This design was run with modified .lib files in place of the original ASAP7 PDK's. Gate delays, capacitances and power were changed (see the excerpt below), so these are not the results of the original ASAP7. The PDK's .lef, .gds and wire RC files are unchanged.

File: src/rtl/sync_evt_pkg.sv
// ============================================================================
// Module : sync_evt_pkg
// Brief  : Shared types, constants and round-robin search for sync_event_arbiter
// Rev    : 1.0  initial release
// ============================================================================
`default_nettype none

package sync_evt_pkg;

    localparam int c_TIMEOUT_CYC_DEF = 255;
    localparam int c_RR_MAX          = 16;

    typedef logic [0:0] evt_state_t;

    localparam evt_state_t ST_IDLE  = 1'b0;
    localparam evt_state_t ST_GRANT = 1'b1;

    // First set bit of req at or after start, wrapping modulo n (n <= 16).
    function automatic logic [3:0] rr_find_first(
        input logic [15:0] req,
        input logic [3:0]  start,
        input int          n
    );
        logic [3:0] v_sel;
        logic       v_found;
        logic [4:0] v_sum;
        v_sel   = start;
        v_found = 1'b0;
        for (int i = 0; i < c_RR_MAX; i++) begin
            if (i < n) begin
                v_sum = {1'b0, start} + 5'(i);
                if (v_sum >= 5'(n)) begin
                    v_sum = v_sum - 5'(n);
                end
                if (!v_found && req[v_sum[3:0]]) begin
                    v_sel   = v_sum[3:0];
                    v_found = 1'b1;
                end
            end
        end
        return v_sel;
    endfunction

endpackage

`default_nettype wire

File: src/rtl/sync_edge_det.sv
// ============================================================================
// Module : sync_edge_det
// Brief  : Two-flop synchroniser plus rising-edge detect for one event line
// Rev    : 1.0  initial release
// ============================================================================
`default_nettype none

module sync_edge_det (
    input  logic CLOCK,
    input  logic RESET,
    input  logic d,
    output logic rise
);

    logic r_s0;
    logic r_s1;
    logic r_s2;

    always_ff @(posedge CLOCK) begin
        if (RESET) begin
            r_s0 <= 1'b0;
            r_s1 <= 1'b0;
            r_s2 <= 1'b0;
        end else begin
            r_s0 <= d;
            r_s1 <= r_s0;
            r_s2 <= r_s1;
        end
    end

    // r_s2 clears in reset, so a line held high across release yields one edge.
    assign rise = r_s1 & ~r_s2;

endmodule

`default_nettype wire

File: src/rtl/sync_event_arbiter.sv
// ============================================================================
// Module : sync_event_arbiter
// Brief  : Synchronises async event lines, latches them as pending and offers
//          them one at a time, round-robin, on a valid/ready port.
//          Optional grant timeout enabled by defining SYNC_EVT_TIMEOUT_EN.
// Rev    : 1.0  initial release
// ============================================================================
`default_nettype none

module sync_event_arbiter
    import sync_evt_pkg::*;
#(
    parameter  int NUM_REQ     = 4,
    parameter  int TIMEOUT_CYC = c_TIMEOUT_CYC_DEF,
    localparam int IDX_W       = $clog2(NUM_REQ)
) (
    input  logic               CLOCK,
    input  logic               RESET,
    input  logic [NUM_REQ-1:0] async_req,
    output logic               evt_valid,
    output logic [IDX_W-1:0]   evt_id,
    input  logic               evt_ready,
    output logic [NUM_REQ-1:0] pending,
    output logic [NUM_REQ-1:0] overflow,
    input  logic [NUM_REQ-1:0] ovf_clr,
    output logic               timeout
);

    if (NUM_REQ < 2 || NUM_REQ > c_RR_MAX || TIMEOUT_CYC < 2) begin : g_param_check
        $error("sync_event_arbiter: NUM_REQ must be 2..16 and TIMEOUT_CYC >= 2");
    end

    logic [NUM_REQ-1:0] w_rise;
    logic [NUM_REQ-1:0] r_pending;
    logic [NUM_REQ-1:0] r_overflow;
    logic [NUM_REQ-1:0] w_xfer_mask;
    logic [NUM_REQ-1:0] w_done_mask;
    logic [15:0]        w_req16;
    evt_state_t         r_state;
    logic [IDX_W-1:0]   r_id;
    logic [IDX_W-1:0]   r_ptr;
    logic [IDX_W-1:0]   w_pick;
    logic [IDX_W-1:0]   w_ptr_nxt;
    logic               w_grant;
    logic               w_xfer;
    logic               w_drop;

    for (genvar g = 0; g < NUM_REQ; g++) begin : g_sync
        sync_edge_det u_edge (
            .CLOCK (CLOCK),
            .RESET (RESET),
            .d     (async_req[g]),
            .rise  (w_rise[g])
        );
    end

    assign w_grant     = (r_state == ST_GRANT);
    assign w_xfer      = w_grant && evt_ready;
    assign w_xfer_mask = w_xfer ? (NUM_REQ'(1) << r_id) : '0;
    assign w_done_mask = (w_xfer || w_drop) ? (NUM_REQ'(1) << r_id) : '0;

    assign w_req16   = 16'(r_pending);
    assign w_pick    = IDX_W'(rr_find_first(w_req16, 4'(r_ptr), NUM_REQ));
    assign w_ptr_nxt = (r_id == IDX_W'(NUM_REQ - 1)) ? '0 : r_id + 1'b1;

    // Rise is OR-ed in after the clear, so a new edge beats delivery of the old one.
    always_ff @(posedge CLOCK) begin
        if (RESET) begin
            r_pending  <= '0;
            r_overflow <= '0;
        end else begin
            r_pending  <= (r_pending & ~w_done_mask) | w_rise;
            r_overflow <= (r_overflow & ~ovf_clr) | (w_rise & r_pending & ~w_xfer_mask);
        end
    end

    always_ff @(posedge CLOCK) begin
        if (RESET) begin
            r_state <= ST_IDLE;
            r_id    <= '0;
            r_ptr   <= '0;
        end else begin
            case (r_state)
                ST_IDLE: begin
                    if (|r_pending) begin
                        r_state <= ST_GRANT;
                        r_id    <= w_pick;
                    end
                end
                ST_GRANT: begin
                    if (w_xfer || w_drop) begin
                        r_state <= ST_IDLE;
                        r_ptr   <= w_ptr_nxt;
                    end
                end
                default: r_state <= ST_IDLE;
            endcase
        end
    end

`ifdef SYNC_EVT_TIMEOUT_EN
    localparam int c_CNT_W = (TIMEOUT_CYC > 255) ? $clog2(TIMEOUT_CYC + 1) : 8;

    logic [c_CNT_W-1:0] r_cnt;
    logic               r_timeout;

    // Counter reads 0 in the first GRANT cycle, so the offer lasts TIMEOUT_CYC cycles.
    assign w_drop = w_grant && !evt_ready && (r_cnt == c_CNT_W'(TIMEOUT_CYC - 1));

    always_ff @(posedge CLOCK) begin
        if (RESET) begin
            r_cnt     <= '0;
            r_timeout <= 1'b0;
        end else begin
            if (!w_grant || w_xfer || w_drop) begin
                r_cnt <= '0;
            end else begin
                r_cnt <= r_cnt + 1'b1;
            end
            if (w_drop) begin
                r_timeout <= 1'b1;
            end
        end
    end

    assign timeout = r_timeout;
`else
    assign w_drop  = 1'b0;
    assign timeout = 1'b0;
`endif

    assign evt_valid = w_grant;
    assign evt_id    = r_id;
    assign pending   = r_pending;
    assign overflow  = r_overflow;

endmodule

`default_nettype wire
File: config.mk
export PLATFORM = asap7
export DESIGN_NAME = sync_event_arbiter
export DESIGN_NICKNAME = d
export VERILOG_FILES = /design/src/rtl/sync_evt_pkg.sv /design/src/rtl/sync_edge_det.sv /design/src/rtl/sync_event_arbiter.sv
export SDC_FILE = /design/constraint.sdc
export NUM_CORES = 1
export LEC_CHECK = 0
export ABC_CLOCK_PERIOD_IN_PS = 525
export BUFFER_PORTS_ARGS = -buffer_cell BUFx3_ASAP7_75t_R
export CELL_PAD_IN_SITES_DETAIL_PLACEMENT = 1
export CELL_PAD_IN_SITES_GLOBAL_PLACEMENT = 1
export CORE_UTILIZATION = 46
export CORNER = WC
export DETAILED_ROUTE_END_ITERATION = 6
export PLACE_DENSITY = 0.89
export SLEW_MARGIN = 10
export SYNTH_ARGS = -nofsm -noshare
export SYNTH_HDL_FRONTEND = slang
export SYNTH_SLANG_ARGS = --single-unit
export WC_NLDM_LIB_FILES = /design/modified/asap7sc7p5t_AO_RVT_SS_nldm_211120.lib /design/modified/asap7sc7p5t_INVBUF_RVT_SS_nldm_220122.lib /design/modified/asap7sc7p5t_OA_RVT_SS_nldm_211120.lib /design/modified/asap7sc7p5t_SIMPLE_RVT_SS_nldm_211120.lib /design/modified/asap7sc7p5t_SEQ_RVT_SS_nldm_220123.lib
File: constraint.sdc
# times in ps, capacitances in fF
create_clock -name CLOCK -period 525 [get_ports CLOCK]
set_input_delay 0 -clock CLOCK [delete_from_list [all_inputs] [get_ports CLOCK]]
set_output_delay 0 -clock CLOCK [all_outputs]
set_load 2 [all_outputs]
File: asap7_excerpts/config.mk
# From asap7/config.mk (excerpt)
# A value set with ?= is a default, which the design's own settings replace.
export DONT_USE_CELLS          = *x1p*_ASAP7* *xp*_ASAP7*
export DONT_USE_CELLS          += SDF* ICG*
export IO_PLACER_H             ?= M4
export IO_PLACER_V             ?= M5
export PLACE_DENSITY ?= 0.60
export MIN_ROUTING_LAYER       ?= M2
export MIN_CLK_ROUTING_LAYER   ?= M4
export MAX_ROUTING_LAYER       ?= M7
File: asap7_excerpts/tech.lef
# From asap7/lef/asap7_tech_1x_201209.lef (excerpt)
LAYER M1
  TYPE ROUTING ;
  DIRECTION VERTICAL ;
  PITCH 0.036 ;
  WIDTH 0.018 ;
END M1
LAYER M2
  TYPE ROUTING ;
  DIRECTION HORIZONTAL ;
  WIDTH 0.018 ;
  PITCH 0.045 0.036 ;
END M2
LAYER M3
  TYPE ROUTING ;
  DIRECTION VERTICAL ;
  PITCH 0.036 ;
  WIDTH 0.018 ;
END M3
LAYER M4
  TYPE ROUTING ;
  DIRECTION HORIZONTAL ;
  PITCH 0.048 ;
  WIDTH 0.024 ;
END M4
LAYER M5
  TYPE ROUTING ;
  DIRECTION VERTICAL ;
  PITCH 0.048 ;
  WIDTH 0.024 ;
END M5
LAYER M6
  TYPE ROUTING ;
  DIRECTION HORIZONTAL ;
  PITCH 0.064 ;
  WIDTH 0.032 ;
END M6
LAYER M7
  TYPE ROUTING ;
  DIRECTION VERTICAL ;
  PITCH 0.064 ;
  WIDTH 0.032 ;
  TYPE ROUTING ;
  DIRECTION VERTICAL ;
END M7
# From asap7/lef/asap7sc7p5t_28_R_1x_220121a.lef (excerpt)
SITE asap7sc7p5t
  CLASS CORE ;
  SIZE 0.054 BY 0.270 ;
END asap7sc7p5t
File: asap7_excerpts/setRC.tcl
# From asap7/setRC.tcl (excerpt)
# Resistance in kohm and capacitance in fF, per um of wire. Final timing uses extracted values instead.
set_layer_rc -layer M2 -resistance 4.62311E-02 -capacitance 1.84542E-01
set_layer_rc -layer M3 -resistance 3.63251E-02 -capacitance 1.53955E-01
set_layer_rc -layer M4 -resistance 2.03083E-02 -capacitance 1.89434E-01
set_layer_rc -layer M5 -resistance 1.93005E-02 -capacitance 1.71593E-01
set_layer_rc -layer M6 -resistance 1.18619E-02 -capacitance 1.76146E-01
set_layer_rc -layer M7 -resistance 1.25311E-02 -capacitance 1.47030E-01
set_wire_rc -signal -resistance 3.23151E-02 -capacitance 1.73323E-01
set_wire_rc -clock -resistance 5.13971E-02 -capacitance 1.44549E-01
File: asap7_excerpts/modified/cells.lib
/* modified .lib (not the original values) */
/* An excerpt, not the whole library; the values are the modified ones that the flow read. Cells:
   for some kinds of gate, the type with the most instances after synthesis (run 1). Some cells of
   the worst setup path after synthesis (run 1) are included. Some of that path's arcs have their
   delay table, with only the index points near the path's slews and loads. Further tables are
   examples, with their first few index points only. All files have the units and conditions of the
   first. Other cells, attributes and tables are omitted. */
/* /design/modified/asap7sc7p5t_AO_RVT_SS_nldm_211120.lib (modified) */
library (asap7sc7p5t_AO_RVT_SS_nldm_211120) {
  delay_model : table_lookup;
  capacitive_load_unit (1,ff);
  leakage_power_unit : "1pW";
  time_unit : "1ps";
  voltage_unit : "1V";
  nom_voltage : 0.63;
  lu_table_template (delay_template_7x7_x1) {
    variable_1 : input_net_transition;
    variable_2 : total_output_net_capacitance;
  }
  power_lut_template (power_template_7x7_x1) {
    variable_1 : input_transition_time;
    variable_2 : total_output_net_capacitance;
  }
  cell (AOI21x1_ASAP7_75t_R) {
    area : 0.11664;
    leakage_power () {
      value : 1410.84;
    }
    pin (Y) {
      direction : output;
      function : "(!A1 * !B) + (!A2 * !B)";
      timing () {
        related_pin : "A1";
        timing_sense : negative_unate;
        timing_type : combinational;
        cell_rise (delay_template_7x7_x1) {
          index_1 ("5, 10, 20");
          index_2 ("0.36, 0.72");
          values ( \
            "12.7672, 15.3729", \
            "14.0274, 16.6521", \
            "16.4124, 19.1652" \
          );
        }
      }
      internal_power () {
        related_pin : "B";
        when : "(!A1 * !A2)";
        rise_power (power_template_7x7_x1) {
          index_1 ("5, 10");
          index_2 ("0.36, 0.72");
          values ( \
            "0.2769, 0.28029", \
            "0.272128, 0.273926" \
          );
        }
      }
    }
    pin (A1) {
      direction : input;
      capacitance : 1.16328;
    }
    pin (A2) {
      direction : input;
      capacitance : 1.00045;
    }
    pin (B) {
      direction : input;
      capacitance : 1.20498;
    }
  }
}
/* /design/modified/asap7sc7p5t_INVBUF_RVT_SS_nldm_220122.lib (modified) */
library (asap7sc7p5t_INVBUF_RVT_SS_nldm_211120) {
  lu_table_template (delay_template_7x7_x1) {
    variable_1 : input_net_transition;
    variable_2 : total_output_net_capacitance;
  }
  cell (BUFx2_ASAP7_75t_R) {
    area : 0.0729;
    leakage_power () {
      value : 867.514;
    }
    pin (Y) {
      direction : output;
      function : "A";
      timing () {
        related_pin : "A";
        timing_sense : positive_unate;
        timing_type : combinational;
        cell_rise (delay_template_7x7_x1) {
          index_1 ("5, 10");
          index_2 ("1.44, 2.88, 5.76");
          values ( \
            "22.2105, 27.0314, 35.8225", \
            "23.9368, 28.7793, 37.48" \
          );
        }
      }
    }
    pin (A) {
      direction : input;
      capacitance : 0.552085;
    }
  }
  cell (INVx1_ASAP7_75t_R) {
    area : 0.04374;
    leakage_power () {
      value : 318.221;
    }
    pin (Y) {
      direction : output;
      function : "!A";
      timing () {
        related_pin : "A";
        timing_sense : negative_unate;
        timing_type : combinational;
        cell_rise (delay_template_7x7_x1) {
          index_1 ("5, 10, 20");
          index_2 ("0.72, 1.44");
          values ( \
            "6.65714, 9.79761", \
            "7.84269, 11.0048", \
            "10.1907, 13.4193" \
          );
        }
      }
    }
    pin (A) {
      direction : input;
      capacitance : 0.625067;
    }
  }
}
/* /design/modified/asap7sc7p5t_OA_RVT_SS_nldm_211120.lib (modified) */
library (asap7sc7p5t_OA_RVT_SS_nldm_211120) {
  lu_table_template (delay_template_7x7_x1) {
    variable_1 : input_net_transition;
    variable_2 : total_output_net_capacitance;
  }
  cell (OA21x2_ASAP7_75t_R) {
    area : 0.10206;
    leakage_power () {
      value : 1946.63;
    }
    pin (Y) {
      direction : output;
      function : "(A1 * B) + (A2 * B)";
      timing () {
        related_pin : "A1";
        timing_sense : positive_unate;
        timing_type : combinational;
        cell_rise (delay_template_7x7_x1) {
          index_1 ("5, 10");
          index_2 ("1.44, 2.88, 5.76");
          values ( \
            "23.8559, 28.4396, 36.44", \
            "25.0654, 29.6555, 37.6585" \
          );
        }
      }
    }
    pin (A1) {
      direction : input;
      capacitance : 0.533525;
    }
    pin (A2) {
      direction : input;
      capacitance : 0.564641;
    }
    pin (B) {
      direction : input;
      capacitance : 0.552872;
    }
  }
}
/* /design/modified/asap7sc7p5t_SIMPLE_RVT_SS_nldm_211120.lib (modified) */
library (asap7sc7p5t_SIMPLE_RVT_SS_nldm_211120) {
  lu_table_template (delay_template_7x7_x1) {
    variable_1 : input_net_transition;
    variable_2 : total_output_net_capacitance;
  }
  power_lut_template (power_template_7x7_x1) {
    variable_1 : input_transition_time;
    variable_2 : total_output_net_capacitance;
  }
  cell (AND2x2_ASAP7_75t_R) {
    area : 0.08748;
    leakage_power () {
      value : 1174.4;
    }
    pin (Y) {
      direction : output;
      function : "(A * B)";
    }
    pin (A) {
      direction : input;
      capacitance : 0.501196;
    }
    pin (B) {
      direction : input;
      capacitance : 0.549235;
    }
  }
  cell (AND4x2_ASAP7_75t_R) {
    area : 0.11664;
    pin (Y) {
      direction : output;
      function : "(A * B * C * D)";
      timing () {
        related_pin : "A";
        timing_sense : positive_unate;
        timing_type : combinational;
        cell_rise (delay_template_7x7_x1) {
          index_1 ("20, 40, 80, 160");
          index_2 ("1.44, 2.88");
          values ( \
            "56.1214, 64.2029", \
            "62.3587, 70.3983", \
            "74.7067, 82.7765", \
            "93.1189, 101.481" \
          );
        }
      }
    }
    pin (A) {
      direction : input;
      capacitance : 0.618148;
    }
    pin (B) {
      direction : input;
      capacitance : 0.571362;
    }
    pin (C) {
      direction : input;
      capacitance : 0.567298;
    }
    pin (D) {
      direction : input;
      capacitance : 0.587092;
    }
  }
  cell (NAND2x1_ASAP7_75t_R) {
    area : 0.08748;
    leakage_power () {
      value : 703.731;
    }
    pin (Y) {
      direction : output;
      function : "(!A) + (!B)";
      timing () {
        related_pin : "A";
        timing_sense : negative_unate;
        timing_type : combinational;
        cell_rise (delay_template_7x7_x1) {
          index_1 ("5, 10, 20");
          index_2 ("0.72, 1.44, 2.88");
          values ( \
            "19.6251, 25.8479, 38.0314", \
            "21.7807, 28.057, 40.291", \
            "26.4189, 32.657, 44.8915" \
          );
        }
      }
    }
    pin (A) {
      direction : input;
      capacitance : 0.924899;
    }
    pin (B) {
      direction : input;
      capacitance : 0.924444;
    }
  }
  cell (NOR2x1_ASAP7_75t_R) {
    area : 0.08748;
    leakage_power () {
      value : 676.265;
    }
    pin (Y) {
      direction : output;
      function : "(!A * !B)";
      internal_power () {
        related_pin : "B";
        rise_power (power_template_7x7_x1) {
          index_1 ("5, 10");
          index_2 ("0.72, 1.44");
          values ( \
            "0.195179, 0.198019", \
            "0.189946, 0.193353" \
          );
        }
      }
    }
    pin (A) {
      direction : input;
      capacitance : 1.00602;
    }
    pin (B) {
      direction : input;
      capacitance : 1.02255;
    }
  }
  cell (NOR2x2_ASAP7_75t_R) {
    area : 0.1458;
    pin (Y) {
      direction : output;
      function : "(!A * !B)";
      timing () {
        related_pin : "B";
        timing_sense : negative_unate;
        timing_type : combinational;
        cell_fall (delay_template_7x7_x1) {
          index_1 ("20, 40");
          index_2 ("1.44, 2.88");
          values ( \
            "16.8598, 20.9782", \
            "22.4251, 28.0697" \
          );
        }
      }
    }
    pin (A) {
      direction : input;
      capacitance : 1.93684;
    }
    pin (B) {
      direction : input;
      capacitance : 2.06213;
    }
  }
  cell (OR2x2_ASAP7_75t_R) {
    area : 0.08748;
    leakage_power () {
      value : 1312.4;
    }
    pin (Y) {
      direction : output;
      function : "(A) + (B)";
      timing () {
        related_pin : "B";
        timing_sense : positive_unate;
        timing_type : combinational;
        cell_fall (delay_template_7x7_x1) {
          index_1 ("10, 20, 40");
          index_2 ("1.44, 2.88, 5.76");
          values ( \
            "27.6982, 31.7191, 38.3486", \
            "29.8721, 33.9025, 40.5333", \
            "34.6779, 38.6764, 45.2721" \
          );
        }
      }
    }
    pin (A) {
      direction : input;
      capacitance : 0.425731;
    }
    pin (B) {
      direction : input;
      capacitance : 0.438139;
    }
  }
  cell (TIELOx1_ASAP7_75t_R) {
    area : 0.04374;
    leakage_power () {
      value : 0.697152;
    }
    pin (L) {
      direction : output;
      function : "0";
    }
  }
  cell (XOR2x2_ASAP7_75t_R) {
    area : 0.16038;
    leakage_power () {
      value : 2534.48;
    }
    pin (Y) {
      direction : output;
      function : "(A * !B) + (!A * B)";
      timing () {
        related_pin : "A";
        timing_sense : positive_unate;
        timing_type : combinational;
        when : "!B";
        cell_rise (delay_template_7x7_x1) {
          index_1 ("5, 10");
          index_2 ("1.44, 2.88, 5.76");
          values ( \
            "23.3256, 27.6369, 35.0654", \
            "24.3541, 28.6562, 36.0794" \
          );
        }
      }
    }
    pin (A) {
      direction : input;
      capacitance : 1.08449;
    }
    pin (B) {
      direction : input;
      capacitance : 1.15348;
    }
  }
}
/* /design/modified/asap7sc7p5t_SEQ_RVT_SS_nldm_220123.lib (modified) */
library (asap7sc7p5t_SEQ_RVT_SS_nldm_220123) {
  lu_table_template (delay_template_7x7) {
    variable_1 : input_net_transition;
    variable_2 : total_output_net_capacitance;
  }
  power_lut_template (passive_power_template_7x1) {
    variable_1 : input_transition_time;
  }
  cell (DFFHQNx1_ASAP7_75t_R) {
    area : 0.2916;
    leakage_power () {
      value : 2140.8;
    }
    pin (QN) {
      direction : output;
      function : "IQN";
      timing () {
        related_pin : "CLK";
        timing_sense : non_unate;
        timing_type : rising_edge;
        cell_rise (delay_template_7x7) {
          index_1 ("5, 10, 20");
          index_2 ("1.44, 2.88, 5.76");
          values ( \
            "66.5852, 77.4707, 95.8375", \
            "68.1528, 79.0434, 97.4069", \
            "71.3503, 82.2368, 100.608" \
          );
        }
      }
    }
    pin (CLK) {
      direction : input;
      capacitance : 0.393041;
      internal_power () {
        when : "(!D * !QN)";
        fall_power (passive_power_template_7x1) {
          index_1 ("5, 10, 20");
          values ( \
            "0.324937, 0.323423, 0.320473" \
          );
        }
      }
    }
    pin (D) {
      direction : input;
      capacitance : 0.461759;
    }
    ff (IQN,IQNN) {
      clocked_on : "CLK";
      next_state : "!D";
    }
  }
}
The following results are with the modified .lib, not the original.
# [Yosys cells after proc, flatten, opt, wreduce, memory -nomap -nowiden]
# Cells that the tools add are included.
[totals] output_inout_bits=12 ff_bits=25 input_bits=11 elab_cells=86
[classes] n_reduce_logical=10 n_eq_ne=1 bitwise_logic=17 n_mux=24 order_cmp=8 addsub=8 shifts=1
[ops] op="4-bit by 5-bit < comparator with 1-bit output (second input constant)" n=4
[ops] op="4-bit two-way mux" n=5
[ops] op="4-bit AND" n=4
[ops] op="1-bit binary-select mux with 4-bit select" n=4
[ops] op="3-bit by 3-bit subtractor with 4-bit output (second input constant)" n=3
[ops] op="2-bit two-way mux" n=5
[ops] op="3-bit greater-or-equal comparator (second input constant)" n=3
[ops] op="1-bit two-way mux" n=9
[ops] op="4-bit NOT" n=2
[ops] op="4-bit bitwise OR" n=2
[ops] op="2-bit by 2-bit adder with 3-bit output (second input constant)" n=2
[ops] op="1-bit NOT" n=5
[ops] op="1-bit AND" n=4
[ops] op="1-bit logical AND" n=4
[ops] op="2-bit AND reduction" n=2
[ops] op="4-bit OR reduction" n=1
[ops] op="1-bit by 2-bit left shift with 4-bit output (first input constant)" n=1
[ops] op="2-bit by 3-bit subtractor with 4-bit output (second input constant)" n=1
[ops] op="2-bit by 1-bit adder with 3-bit output (second input constant)" n=1
[ops] op="2-bit by 3-bit greater-or-equal comparator with 1-bit output (second input constant)" n=1
[ops] op="1-bit zero test" n=3
[ops] op="2-bit by 1-bit adder with 2-bit output (second input constant)" n=1
[ops] op="2-bit equality test (second input constant)" n=1
[ops] op="1-bit case mux with 2 select lines" n=1

# [Logic depth before layout (Yosys ltp)]
# Gate-level depths: netlist (run 1).
[logic_depth] word_depth=14 mapped_depth=4 depth_no_buf=4

# [Hierarchy]
# A second synthesis (run 1) with hierarchy kept.
[hier_totals] hier_cells=126 area_unflattened_um2=16.446
[modules_own_cells] mod="sync_event_arbiter" cells_each=90 seq_area_each_um2=3.791 instances=1 area_each_um2=10.673
[modules_own_cells] mod="sync_edge_det" cells_each=9 seq_area_each_um2=0.875 instances=4 area_each_um2=1.443

# [Worst setup path before layout (run 1)]
# OpenSTA, ideal clock, no wires.
[synth_timing] path_kind="reg2reg" from="reg r_pending[3] (netlist: pending[3])" to="reg r_id[0] (netlist: evt_id[0])" path_stages_with_launch=5 n_path_buf=0 t_arrival_ps=241.4 t_required_ps=499.0 period_less_slack_ps=267.3 setup_slack_ps=257.7 setup_ps=26.0 cell_sequence="DFFHQNx1 > AND4x2 > NOR2x2 > OR2x2 > AOI21x1"
[synth_via] elab_chain_len=12 elab_cells_between_ends=23 classes_between="mux (15); reduce/logical (8)"
[synth_lines] item="from (decl)" line_no="sync_event_arbiter.sv:34" source="logic [NUM_REQ-1:0] r_pending;"
[synth_lines] item="from (signal assigned)" line_no="sync_event_arbiter.sv:72" source="r_pending <= (r_pending & ~w_done_mask) | w_rise;"
[synth_lines] item="1-bit binary-select mux with 4-bit select" line_no="sync_evt_pkg.sv:35" source="if (!v_found && req[v_sum[3:0]]) begin"
[synth_lines] item="1-bit two-way mux (not written as such)" line_no="sync_evt_pkg.sv:35"
[synth_lines] item="1-bit two-way mux" line_no="sync_evt_pkg.sv:35"
[synth_lines] item="1-bit zero test" line_no="sync_evt_pkg.sv:35"
[synth_lines] item="1-bit logical AND" line_no="sync_evt_pkg.sv:35"
[synth_lines] item="1-bit two-way mux" line_no="sync_evt_pkg.sv:35"
[synth_lines] item="1-bit zero test" line_no="sync_evt_pkg.sv:35"
[synth_lines] item="1-bit logical AND" line_no="sync_evt_pkg.sv:35"
[synth_lines] item="1-bit two-way mux" line_no="sync_evt_pkg.sv:35"
[synth_lines] item="1-bit zero test" line_no="sync_evt_pkg.sv:35"
[synth_lines] item="1-bit logical AND" line_no="sync_evt_pkg.sv:35"
[synth_lines] item="2-bit two-way mux" line_no="sync_evt_pkg.sv:35"
[synth_lines] item="to (signal assigned)" line_no="sync_event_arbiter.sv:87" source="r_id <= w_pick;"
[synth_lines] item="to (decl)" line_no="sync_event_arbiter.sv:40" source="logic [IDX_W-1:0] r_id;"
# Parallel ways exist; a longest one is shown, timed or not. The select of a mux whose other input is x is not followed.
# A chain may end at the register's enable or synchronous reset.

# [Worst setup path in the final report (run 1)]
# Ends and elaborated chain as after synthesis.

# [Cells and area after synthesis (run 1), for the excerpt's cell types]
[synth_cell_usage] cell="DFFHQNx1" n=25 area_um2=7.290
[synth_cell_usage] cell="INVx1" n=15 area_um2=0.656
[synth_cell_usage] cell="NOR2x1" n=11 area_um2=0.962
[synth_cell_usage] cell="AOI21x1" n=6 area_um2=0.700
[synth_cell_usage] cell="OA21x2" n=5 area_um2=0.510
[synth_cell_usage] cell="AND2x2" n=4 area_um2=0.350
[synth_cell_usage] cell="NAND2x1" n=4 area_um2=0.350
[synth_cell_usage] cell="OR2x2" n=4 area_um2=0.350
[synth_cell_usage] cell="AND4x2" n=2 area_um2=0.233
[synth_cell_usage] cell="BUFx2" n=2 area_um2=0.146
[synth_cell_usage] cell="XOR2x2" n=1 area_um2=0.160
[synth_cell_usage] cell="NOR2x2" n=1 area_um2=0.146
[synth_cell_usage] cell="TIELOx1" n=1 area_um2=0.044
[synth_cell_usage] cell="other types (14)" n=29 area_um2=3.280
[synth_cell_usage] cell="all cells" n=110 area_um2=15.178

# [Cell delays on the worst setup path before layout (run 1)]
# OpenSTA, ideal clock, no wires.
[synth_path_start] path_kind="reg2reg" launch_clock_arrival_ps=0.0
[synth_arcs] cell="DFFHQNx1" pins="CLK->QN" edge_in_out="rise->rise" in_slew_ps=0.0 output_load_fF=4.96 arc_delay_ps=89.2
[synth_arcs] cell="AND4x2" pins="A->Y" edge_in_out="rise->rise" in_slew_ps=75.3 output_load_fF=2.69 arc_delay_ps=80.2
[synth_arcs] cell="NOR2x2" pins="B->Y" edge_in_out="rise->fall" in_slew_ps=39.6 output_load_fF=2.22 arc_delay_ps=25.3
[synth_arcs] cell="OR2x2" pins="B->Y" edge_in_out="fall->fall" in_slew_ps=28.3 output_load_fF=1.16 arc_delay_ps=31.1
[synth_arcs] cell="AOI21x1" pins="A1->Y" edge_in_out="fall->rise" in_slew_ps=13.0 output_load_fF=0.46 arc_delay_ps=15.5
[synth_capture] t_arrival_ps=241.4 t_required_ps=499.0 setup_slack_ps=257.7

The following results are with the modified .lib, not the original.
==> results.py, run 1 <==
metrics = {
    "die": {
        "die_y_um": 7.744,
        "std_cell_rows": 20,
        "core-area_um2": 30.62,
        "fp.dieArea_um2": 59.97,
        "ioPinCount": 23,
        "die_w_um": 7.744,
        "start_util": 0.4957,
    },
    "layout": {
        "multi_input_area_um2": 6.721,
        "seqCellArea_um2": 7.290,
        "diodes": 0,
        "num-nets-final": 169,
        "area_delta_synth_final_pct": 32.18,
        "drive_gt1_frac": 0.4904,
        "finish.instance_area_um2": 20.06,
        "n_fill_cell": 243,
        "layout_common_cells": "BUFx2 (29), DFFHQNx1 (25), BUFx3 (21)",
        "layout_commonest_cell": "BUFx2",
    },
    "global_routing": {
        "grt_pass1_wl_um": 531,
        "grt_max_degree": 14,
        "use_m2": 0.1369,
        "busiest_layer": "M3",
        "grt_pass1_vias": 1189,
        "grt.overflow.total": 0,
        "grt_usage": 0.07113,
        "m4_usage": 0.02172,
        "m3_usage": 0.1587,
    },
    "detailed_routing": {
        "drt-vias-per-instance": 5.787,
        "num_vias": 1140,
        "drc": 0,
        "postRouteAntennaNets": 0,
        "routed_wl_um": 312,
        "routedWlPerCell_um": 1.584,
        "drtPass1Iterations": 3,
        "drt-initial-drc-count": 9,
    },
    "critical_path": {
        "crit_path_start": "pending[3]",
        "critPathKind": "reg -> reg",
        "cp-end-kind": "flop",
        "timing.rr.end": "evt_id[0]",
        "arrival_ps": 339,
        "crit_path_max_fanout": 8,
        "rr_worst_depth": 4,
        "r2r_slack_ps": 236,
        "cp-start-kind": "flop",
        "r2r_start": "pending[3]",
        "cp.required_ps": 575,
    },
    "clocking": {
        "clk_latency_ps": 66,
        "cts_hold_buf": 25,
        "cts_tree": "built",
        "cts_setup_buffers": 0,
        "cts-root-buf": "BUFx2",
        "cts_max_path_buffers": 2,
        "cts.sinks": 25,
        "clk_pin_slew_worst_paths_ps": 54,
        "cts_resized": 0,
        "cts_made_buffers": 3,
        "cts_max_level": 1,
    },
    "timing": {
        "fin_worst_skew_ps": 5.927,
        "max_freq_ghz": 3.462,
        "setup_ws_ps": 236.1,
        "finalCriticalPeriod_ps": 288.9,
        "finalSetupTns_ps": 0,
        "hold_slack_ps": 3.972,
        "setup_violations": 0,
        "maxSlewViolCount": 0,
        "hold_viol": 0,
        "tightest_slew_ps": 117.0,
        "relSlewSlack": 0.6342,
        "rsz0062_at_grt": "false",
        "fin_crit_sh": 0.5503,
    },
    "yosys": {
        "synth_top_cell_by_area": "DFFHQNx1",
        "syn_nets": 121,
        "synthArstFlopShare": 0,
        "avgSynthCellArea_um2": 0.1380,
        "yosysWarnings": 1,
        "yosys.area.top_type_share": 0.4803,
        "synth.top_cells.by_area": "DFFHQNx1 (48%), NOR2x1 (6.3%), AOI21x1 (4.6%)",
        "syn_area_um2": 15.18,
        "synth-main-ff-cell": "DFFHQNx1",
        "synth.distinct_cells": 27,
        "syn_inst": 110,
        "ys_seq_area_frac": 0.4803,
        "ys_ff_latch": 25,
    },
    "pwr": {
        "switching_share": 0.3102,
        "total_power_mw": 0.07533,
        "ir_worst_vdd_uv": 2139,
        "power.internal_mw": 0.05181,
        "power.density_nw_per_um2": 3755,
        "sequentialPowerShare": 0.486,
        "power_frac_comb": 0.260,
        "clkPwrFrac": 0.254,
        "p_leak_nw": 149.8,
        "p_sw_mw": 0.02336,
    },
    "placed_design": {
        "dp_hpwl_um": 211.9,
        "gp_congestion": 0.4985,
        "portBuffers": 21,
        "dpl-instance-area_um2": 17.95,
        "pre_cts_ws_ps": 241.2,
    },
    "flow_run": {
        "max_cap_violations": 0,
    },
    "hold_path": {
        "hold_end": "overflow[0]",
        "hold_start": "ovf_clr[0]",
        "hold_depth": 5,
        "hold_path.class": "in -> reg",
    },
    "outcome": {
        "status": "complete, no violations",
    },
}
==> per-stage QoR <==
step / utilization / std cells
after floorplan: - / 110
after global placement: 0.5862 / 168
after detailed placement: 0.5862 / 168
after CTS: 0.6552 / 197
after global routing: 0.6552 / 197
final: 0.6552 / 197
==> routing by layer <==
metal  share of wire  routed length, µm  up-vias
M7                 0                  0        -
M6                 0                  0        0
M5             0.038                 12        0
M4             0.061                 19       17
M3              0.53                166       49
M2              0.37                115      615
M1                 -                  -      459
==> cell usage after synthesis, types with 3 or more instances <==
master,count
AOI211x1,3
AND4x1,3
AOI21x1,6
OR2x2,4
DFFHQNx1,25
NOR2x1,11
INVx1,15
INVx2,4
AND2x2,4
OA21x2,5
NAND2x1,4
AO21x1,3
OA211x2,4
AO221x1,3
==> cell families after synthesis <==
logic type      Yosys count  share of synthesized area
other cells               1                   0.002882
xor+xnor                  1                    0.01057
compound gates           28                     0.2305
simple gates             33                     0.2017
flops                    25                     0.4803
buf+inv                  22                    0.07397
==> worst max-delay path by stage <==
stage | to | depth (start not counted)
after global routing | evt_id[0] | 4
after global placement | evt_id[0] | 4
after CTS | evt_id[0] | 4
after floorplan | evt_id[0] | 4
after detailed placement | evt_id[0] | 4
final | evt_id[0] | 4
==> final cells by class <==
class | count | area share
clock buffer | 4 | 0.01453
tie | 1 | 0.002180
tap | 40 | 0.05814
multi-input combinational | 62 | 0.3350
inverter | 19 | 0.04433
sequential | 25 | 0.3634
timing repair buffer | 46 | 0.1824
==> flip-flops by register name (all words and copies together), names as in the netlist <==
name                count
evt_id                  2
g_sync.u_edge.r_s0      4
r_ptr                   2
evt_valid               1
g_sync.u_edge.r_s2      4
overflow                4
pending                 4
g_sync.u_edge.r_s1      4
==> critical path, stage by stage (launching register included) <==
cell and delay (ps):
DFFHQNx1 111, AND4x2 86, NOR2x2 27, OR2x2 32
AOI21x1 17
==> power by group through the flow <==
| stage | Combinational [mW] | Sequential, mW | Clock, mW |
|---|---|---|---|
| after floorplan | 0.0127 | 0.0375 | 0 |
| after global placement | 0.0167 | 0.0378 | 0 |
| after detailed placement | 0.0170 | 0.0379 | 0 |
| after CTS | 0.0195 | 0.0366 | 0.0192 |
| after global routing | 0.0203 | 0.0369 | 0.0204 |
| final | 0.0196 | 0.0366 | 0.0191 |
(Power assumes the default switching activity.)
==> inputs of run 2 (changes only) <==
--- a/config.mk
+++ b/config.mk
@@ -5,14 +5,14 @@
 export SDC_FILE = /design/constraint.sdc
 export NUM_CORES = 1
 export LEC_CHECK = 0
-export ABC_CLOCK_PERIOD_IN_PS = 525
+export ABC_CLOCK_PERIOD_IN_PS = 270
 export BUFFER_PORTS_ARGS = -buffer_cell BUFx3_ASAP7_75t_R
 export CELL_PAD_IN_SITES_DETAIL_PLACEMENT = 1
 export CELL_PAD_IN_SITES_GLOBAL_PLACEMENT = 1
-export CORE_UTILIZATION = 46
+export CORE_UTILIZATION = 43
 export CORNER = WC
 export DETAILED_ROUTE_END_ITERATION = 6
-export PLACE_DENSITY = 0.89
+export PLACE_DENSITY = 0.85
 export SLEW_MARGIN = 10
 export SYNTH_ARGS = -nofsm -noshare
 export SYNTH_HDL_FRONTEND = slang
==> constraint.sdc (replaced) <==
# times in ps, capacitances in fF
create_clock -name CLOCK -period 270 [get_ports CLOCK]
set_input_delay 0 -clock CLOCK [delete_from_list [all_inputs] [get_ports CLOCK]]
set_output_delay 0 -clock CLOCK [all_outputs]
set_load 2 [all_outputs]
The following results are with the modified .lib, not the original.
==> results.py, run 2 (synthesis results as in run 1) <==
metrics = {
    "hold_path": {
        "hold_path.class": "in -> reg",
    },
    "timing": {
        "setup_ws_ps": -2.055,
        "hold_slack_ps": 7.283,
        "maxSlewViolCount": 0,
        "setup_violations": 1,
        "tightest_slew_ps": 140.6,
        "relSlewSlack": 0.5607,
        "hold_viol": 0,
        "finalCriticalPeriod_ps": 272.1,
        "fin_crit_sh": 1.008,
        "max_freq_ghz": 3.676,
        "rsz0062_at_grt": "true",
        "finalSetupTns_ps": -2.055,
        "fin_worst_skew_ps": 5.597,
    },
    "pwr": {
        "power.internal_mw": 0.1031,
        "switching_share": 0.3045,
        "power_frac_comb": 0.279,
        "sequentialPowerShare": 0.476,
        "ir_worst_vdd_uv": 4377,
        "p_sw_mw": 0.04522,
        "clkPwrFrac": 0.244,
        "p_leak_nw": 155.1,
        "power.density_nw_per_um2": 7138,
    },
    "die": {
        "fp.dieArea_um2": 63.06,
        "core-area_um2": 33.37,
        "ioPinCount": 23,
        "die_y_um": 7.941,
        "die_w_um": 7.941,
        "std_cell_rows": 21,
        "start_util": 0.4548,
    },
    "critical_path": {
        "cp-start-kind": "flop",
        "critPathKind": "reg -> reg",
        "cp-end-kind": "flop",
        "cp.required_ps": 315,
        "arrival_ps": 317,
        "crit_path_max_fanout": 5,
    },
    "placed_design": {
        "gp_congestion": 0.4775,
        "dp_hpwl_um": 222.8,
        "dp.cells": 176,
        "dpl-instance-area_um2": 18.44,
        "portBuffers": 21,
    },
    "global_routing": {
        "grt.overflow.total": 0,
        "grt_max_degree": 17,
        "grt_pass1_wl_um": 511,
        "grt_usage": 0.06670,
        "grt_pass1_vias": 1199,
    },
    "flow_run": {
        "max_cap_violations": 0,
    },
    "detailed_routing": {
        "drc": 0,
        "drt-vias-per-instance": 5.601,
        "drtPass1Iterations": 2,
        "routedWlPerCell_um": 1.543,
        "drt-initial-drc-count": 16,
        "num_vias": 1165,
        "routed_wl_um": 321,
        "postRouteAntennaNets": 0,
    },
    "clocking": {
        "cts_max_level": 1,
        "cts_made_buffers": 3,
        "cts_max_path_buffers": 2,
        "cts_tree": "built",
        "cts-root-buf": "BUFx2",
        "clk_latency_ps": 64,
        "cts.sinks": 25,
        "clk_pin_slew_worst_paths_ps": 52,
    },
    "layout": {
        "n_fill_cell": 271,
        "stdcell_count": 208,
        "drive_gt1_frac": 0.5181,
        "diodes": 0,
        "num-nets-final": 178,
        "layout_common_cells": "BUFx2 (36), DFFHQNx1 (25), BUFx3 (23)",
        "area_delta_synth_final_pct": 37.08,
        "finish.instance_area_um2": 20.81,
        "layout_commonest_cell": "BUFx2",
    },
    "outcome": {
        "failed_checks": "negative setup slack",
        "status": "complete, but fails checks",
    },
}
run 2: cell count changes in the layout (fill, tap and decap cells not counted):
cell / delta
BUFx2: +7
BUFx3: +2
run 2: through the flow:
step | setup slack [ps] | total power [mW] | util
after floorplan | 2.655 | 0.09757 | -
after global placement | 12.44 | 0.1076 | 0.5526
after detailed placement | 5.481 | 0.1086 | 0.5526
after CTS | 2.229 | 0.1473 | 0.6160
after global routing | -8.983 | 0.1533 | 0.6234
final | -2.055 | 0.1485 | 0.6234
run 2: cell type report:
cell class                 instances  area [µm²]  area share
clock buffer                       4      0.2916     0.01402
sequential                        25       7.290      0.3504
inverter                          19      0.8894     0.04275
multi-input combinational         62       6.721      0.3231
timing repair buffer              55       4.345      0.2088
tie                                1     0.04374    0.002102
tap                               42       1.225     0.05886
run 2: path summary, 6_finish.rpt:
path / to / cells past startpoint / slack, ps / start
setup / recovery: evt_id[0] / 4 / -2 / pending[3]
hold / removal: overflow[3] / 5 / 7 / ovf_clr[3]
setup reg to reg: evt_id[0] / 4 / -2 / pending[3]
hold reg to reg: g_sync[1].u_edge.r_s1 / 1 / 67 / g_sync[1].u_edge.r_s0
run 2: repair_timing:
action                     4_1_cts  5_1_grt
setup buffers                    1        1
resized for setup                0        1
pin swaps                        0        3
hold endpoints to repair         9        2
setup endpoints to repair        1        2
hold buffers                    24        2
run 2: routing by layer:
layer,part of all wire,up-vias,global-route usage,wire [µm]
M2,0.35,627,0.1183,113
M4,0.053,17,0.01997,17
M3,0.54,44,0.1570,174
M7,0,-,0,0
M6,0,0,0,0
M1,-,477,-,-
M5,0.047,0,0.02571,15
run 2: power by group through the flow:
| stage | Clock, mW | Combinational (mW) | Sequential (mW) |
|---|---|---|---|
| 3_3_place_gp | 0 | 0.0345 | 0.0731 |
| 5_1_grt | 0.0391 | 0.0431 | 0.0712 |
| 2_1_floorplan | 0 | 0.0246 | 0.0729 |
| 4_1_cts | 0.0361 | 0.0405 | 0.0707 |
| 6_report | 0.0363 | 0.0415 | 0.0708 |
| 3_5_place_dp | 0 | 0.0352 | 0.0734 |
run 2: critical path, cell delays in order (launching register included):
cell      delay (ps)
DFFHQNx1          95
BUFx3             37
AO221x1           47
AO221x1           53
AOI21x1           20
==> inputs of run 3 (changes only) <==
--- a/config.mk
+++ b/config.mk
@@ -9,10 +9,11 @@
 export BUFFER_PORTS_ARGS = -buffer_cell BUFx3_ASAP7_75t_R
 export CELL_PAD_IN_SITES_DETAIL_PLACEMENT = 1
 export CELL_PAD_IN_SITES_GLOBAL_PLACEMENT = 1
-export CORE_UTILIZATION = 43
+export CORE_UTILIZATION = 45
 export CORNER = WC
+export CTS_BUF_LIST = BUFx4_ASAP7_75t_R BUFx8_ASAP7_75t_R
 export DETAILED_ROUTE_END_ITERATION = 6
-export PLACE_DENSITY = 0.85
+export PLACE_DENSITY = 0.88
 export SLEW_MARGIN = 10
 export SYNTH_ARGS = -nofsm -noshare
 export SYNTH_HDL_FRONTEND = slang
The following results are with the modified .lib, not the original.
==> results.py, run 3 (synthesis results as in run 1) <==
metrics = {
    "layout": {
        "layout_common_cells": "BUFx2 (37), DFFHQNx1 (25), BUFx3 (22)",
        "num-nets-final": 182,
        "layout_commonest_cell": "BUFx2",
        "multi_input_area_um2": 6.721,
        "area_delta_synth_final_pct": 39.48,
        "diodes": 0,
        "seqCellArea_um2": 7.290,
        "drive_gt1_frac": 0.5294,
        "n_fill_cell": 265,
        "stdcell_count": 212,
    },
    "clocking": {
        "cts.sinks": 25,
        "cts_max_path_buffers": 2,
        "cts-root-buf": "BUFx4",
        "cts_max_level": 1,
        "cts_tree": "built",
        "clk_pin_slew_worst_paths_ps": 37,
        "cts_made_buffers": 3,
        "clk_latency_ps": 71,
    },
    "placed_design": {
        "portBuffers": 21,
        "pre_cts_ws_ps": 5.694,
        "dp.cells": 178,
        "dp_hpwl_um": 221.3,
        "gp_congestion": 0.5033,
    },
    "die": {
        "std_cell_rows": 21,
        "fp.dieArea_um2": 60.95,
        "die_y_um": 7.807,
        "die_w_um": 7.807,
        "start_util": 0.4633,
        "core-area_um2": 32.76,
        "ioPinCount": 23,
    },
    "global_routing": {
        "grt_pass1_wl_um": 536,
        "grt_pass1_vias": 1181,
        "grt.overflow.total": 0,
        "grt_usage": 0.07126,
        "grt_max_degree": 17,
    },
    "critical_path": {
        "crit_path_max_fanout": 6,
        "cp.required_ps": 323,
        "critPathKind": "reg -> reg",
        "cp-start-kind": "flop",
        "cp-end-kind": "flop",
        "arrival_ps": 322,
    },
    "timing": {
        "maxSlewViolCount": 0,
        "rsz0062_at_grt": "true",
        "hold_viol": 0,
        "finalCriticalPeriod_ps": 268.5,
        "setup_ws_ps": 1.549,
        "tightest_slew_ps": 138.9,
        "setup_violations": 0,
        "fin_worst_skew_ps": 3.475,
        "max_freq_ghz": 3.725,
        "fin_crit_sh": 0.9943,
        "relSlewSlack": 0.5658,
    },
    "detailed_routing": {
        "routedWlPerCell_um": 1.547,
        "postRouteAntennaNets": 0,
        "num_vias": 1182,
        "drc": 0,
        "drt-initial-drc-count": 13,
        "drt-vias-per-instance": 5.575,
        "routed_wl_um": 328,
        "drtPass1Iterations": 2,
    },
    "outcome": {
        "status": "complete, no violations",
    },
    "pwr": {
        "power.density_nw_per_um2": 7509,
        "p_leak_nw": 158.8,
        "ir_worst_vdd_uv": 4883,
    },
    "hold_path": {
        "hold_path.class": "in -> reg",
    },
    "flow_run": {
        "max_cap_violations": 0,
    },
}
## run 3: cell count changes in the layout (fill, tap and decap cells not counted), sizes merged
cell / before / now
BUF: 59 / 62
INV: 19 / 20
## run 3: layout make-up
cell class,count,area share
clock buffers,3,0.01446
flip-flops and latches,25,0.3444
multi-input cells,62,0.3175
well taps,42,0.05785
repair buffers,59,0.2183
clock inverters,1,0.003444
inverters,19,0.04201
tie cells,1,0.002066
## run 3: path summary, 6_finish.rpt
kind                         startpoint                     to  slack [ps]  cells past startpoint
hold / removal               ovf_clr[3]            overflow[3]           3                      5
setup / recovery             pending[0]              evt_id[0]           2                      4
hold reg to reg   g_sync[0].u_edge.r_s0  g_sync[0].u_edge.r_s1          65                      1
setup reg to reg             pending[0]              evt_id[0]           2                      4
## run 3: per-stage QoR
step                setup TNS, ps  cell area (µm²)  power [mW]  hold slack [ps]    util
global placement                0            18.59      0.1081            34.57  0.5674
detailed placement              0            18.59      0.1090            35.48  0.5674
floorplan                       0            15.18     0.09757            13.48       -
CTS                             0            20.94      0.1573            5.597  0.6391
finish                          0            21.17      0.1590            2.959  0.6462
global route               -1.244            21.17      0.1634            5.921  0.6462
## run 3: what timing repair did
item,4_1_cts,5_1_grt
setup buffers,0,3
hold buffers,27,0
endpoints found under the hold margin,11,0
resized for setup,0,1
endpoints found under the setup margin,0,1
## run 3: critical path, stage by stage (launching register included)
cell	delay [ps]
DFFHQNx1	95
AND4x2	80
NOR2x2	27
OR2x2	32
AOI21x1	16
## run 3: where the power goes
group	internal, mW	total [mW]	switching, mW
Sequential	0.0659	0.0700	0.00402
Clock	0.0198	0.0460	0.0262
Combinational	0.0243	0.0430	0.0186
Total	0.110	0.159	0.0488
## run 3: per-layer routing
metal / global-route usage / vias up / wire (µm)
M1: - / 485 / -
M2: 0.1364 / 617 / 117
M3: 0.1574 / 65 / 166
M4: 0.02639 / 15 / 32
M5: 0.02666 / 0 / 12
M6: 0 / 0 / 0
M7: 0 / - / 0
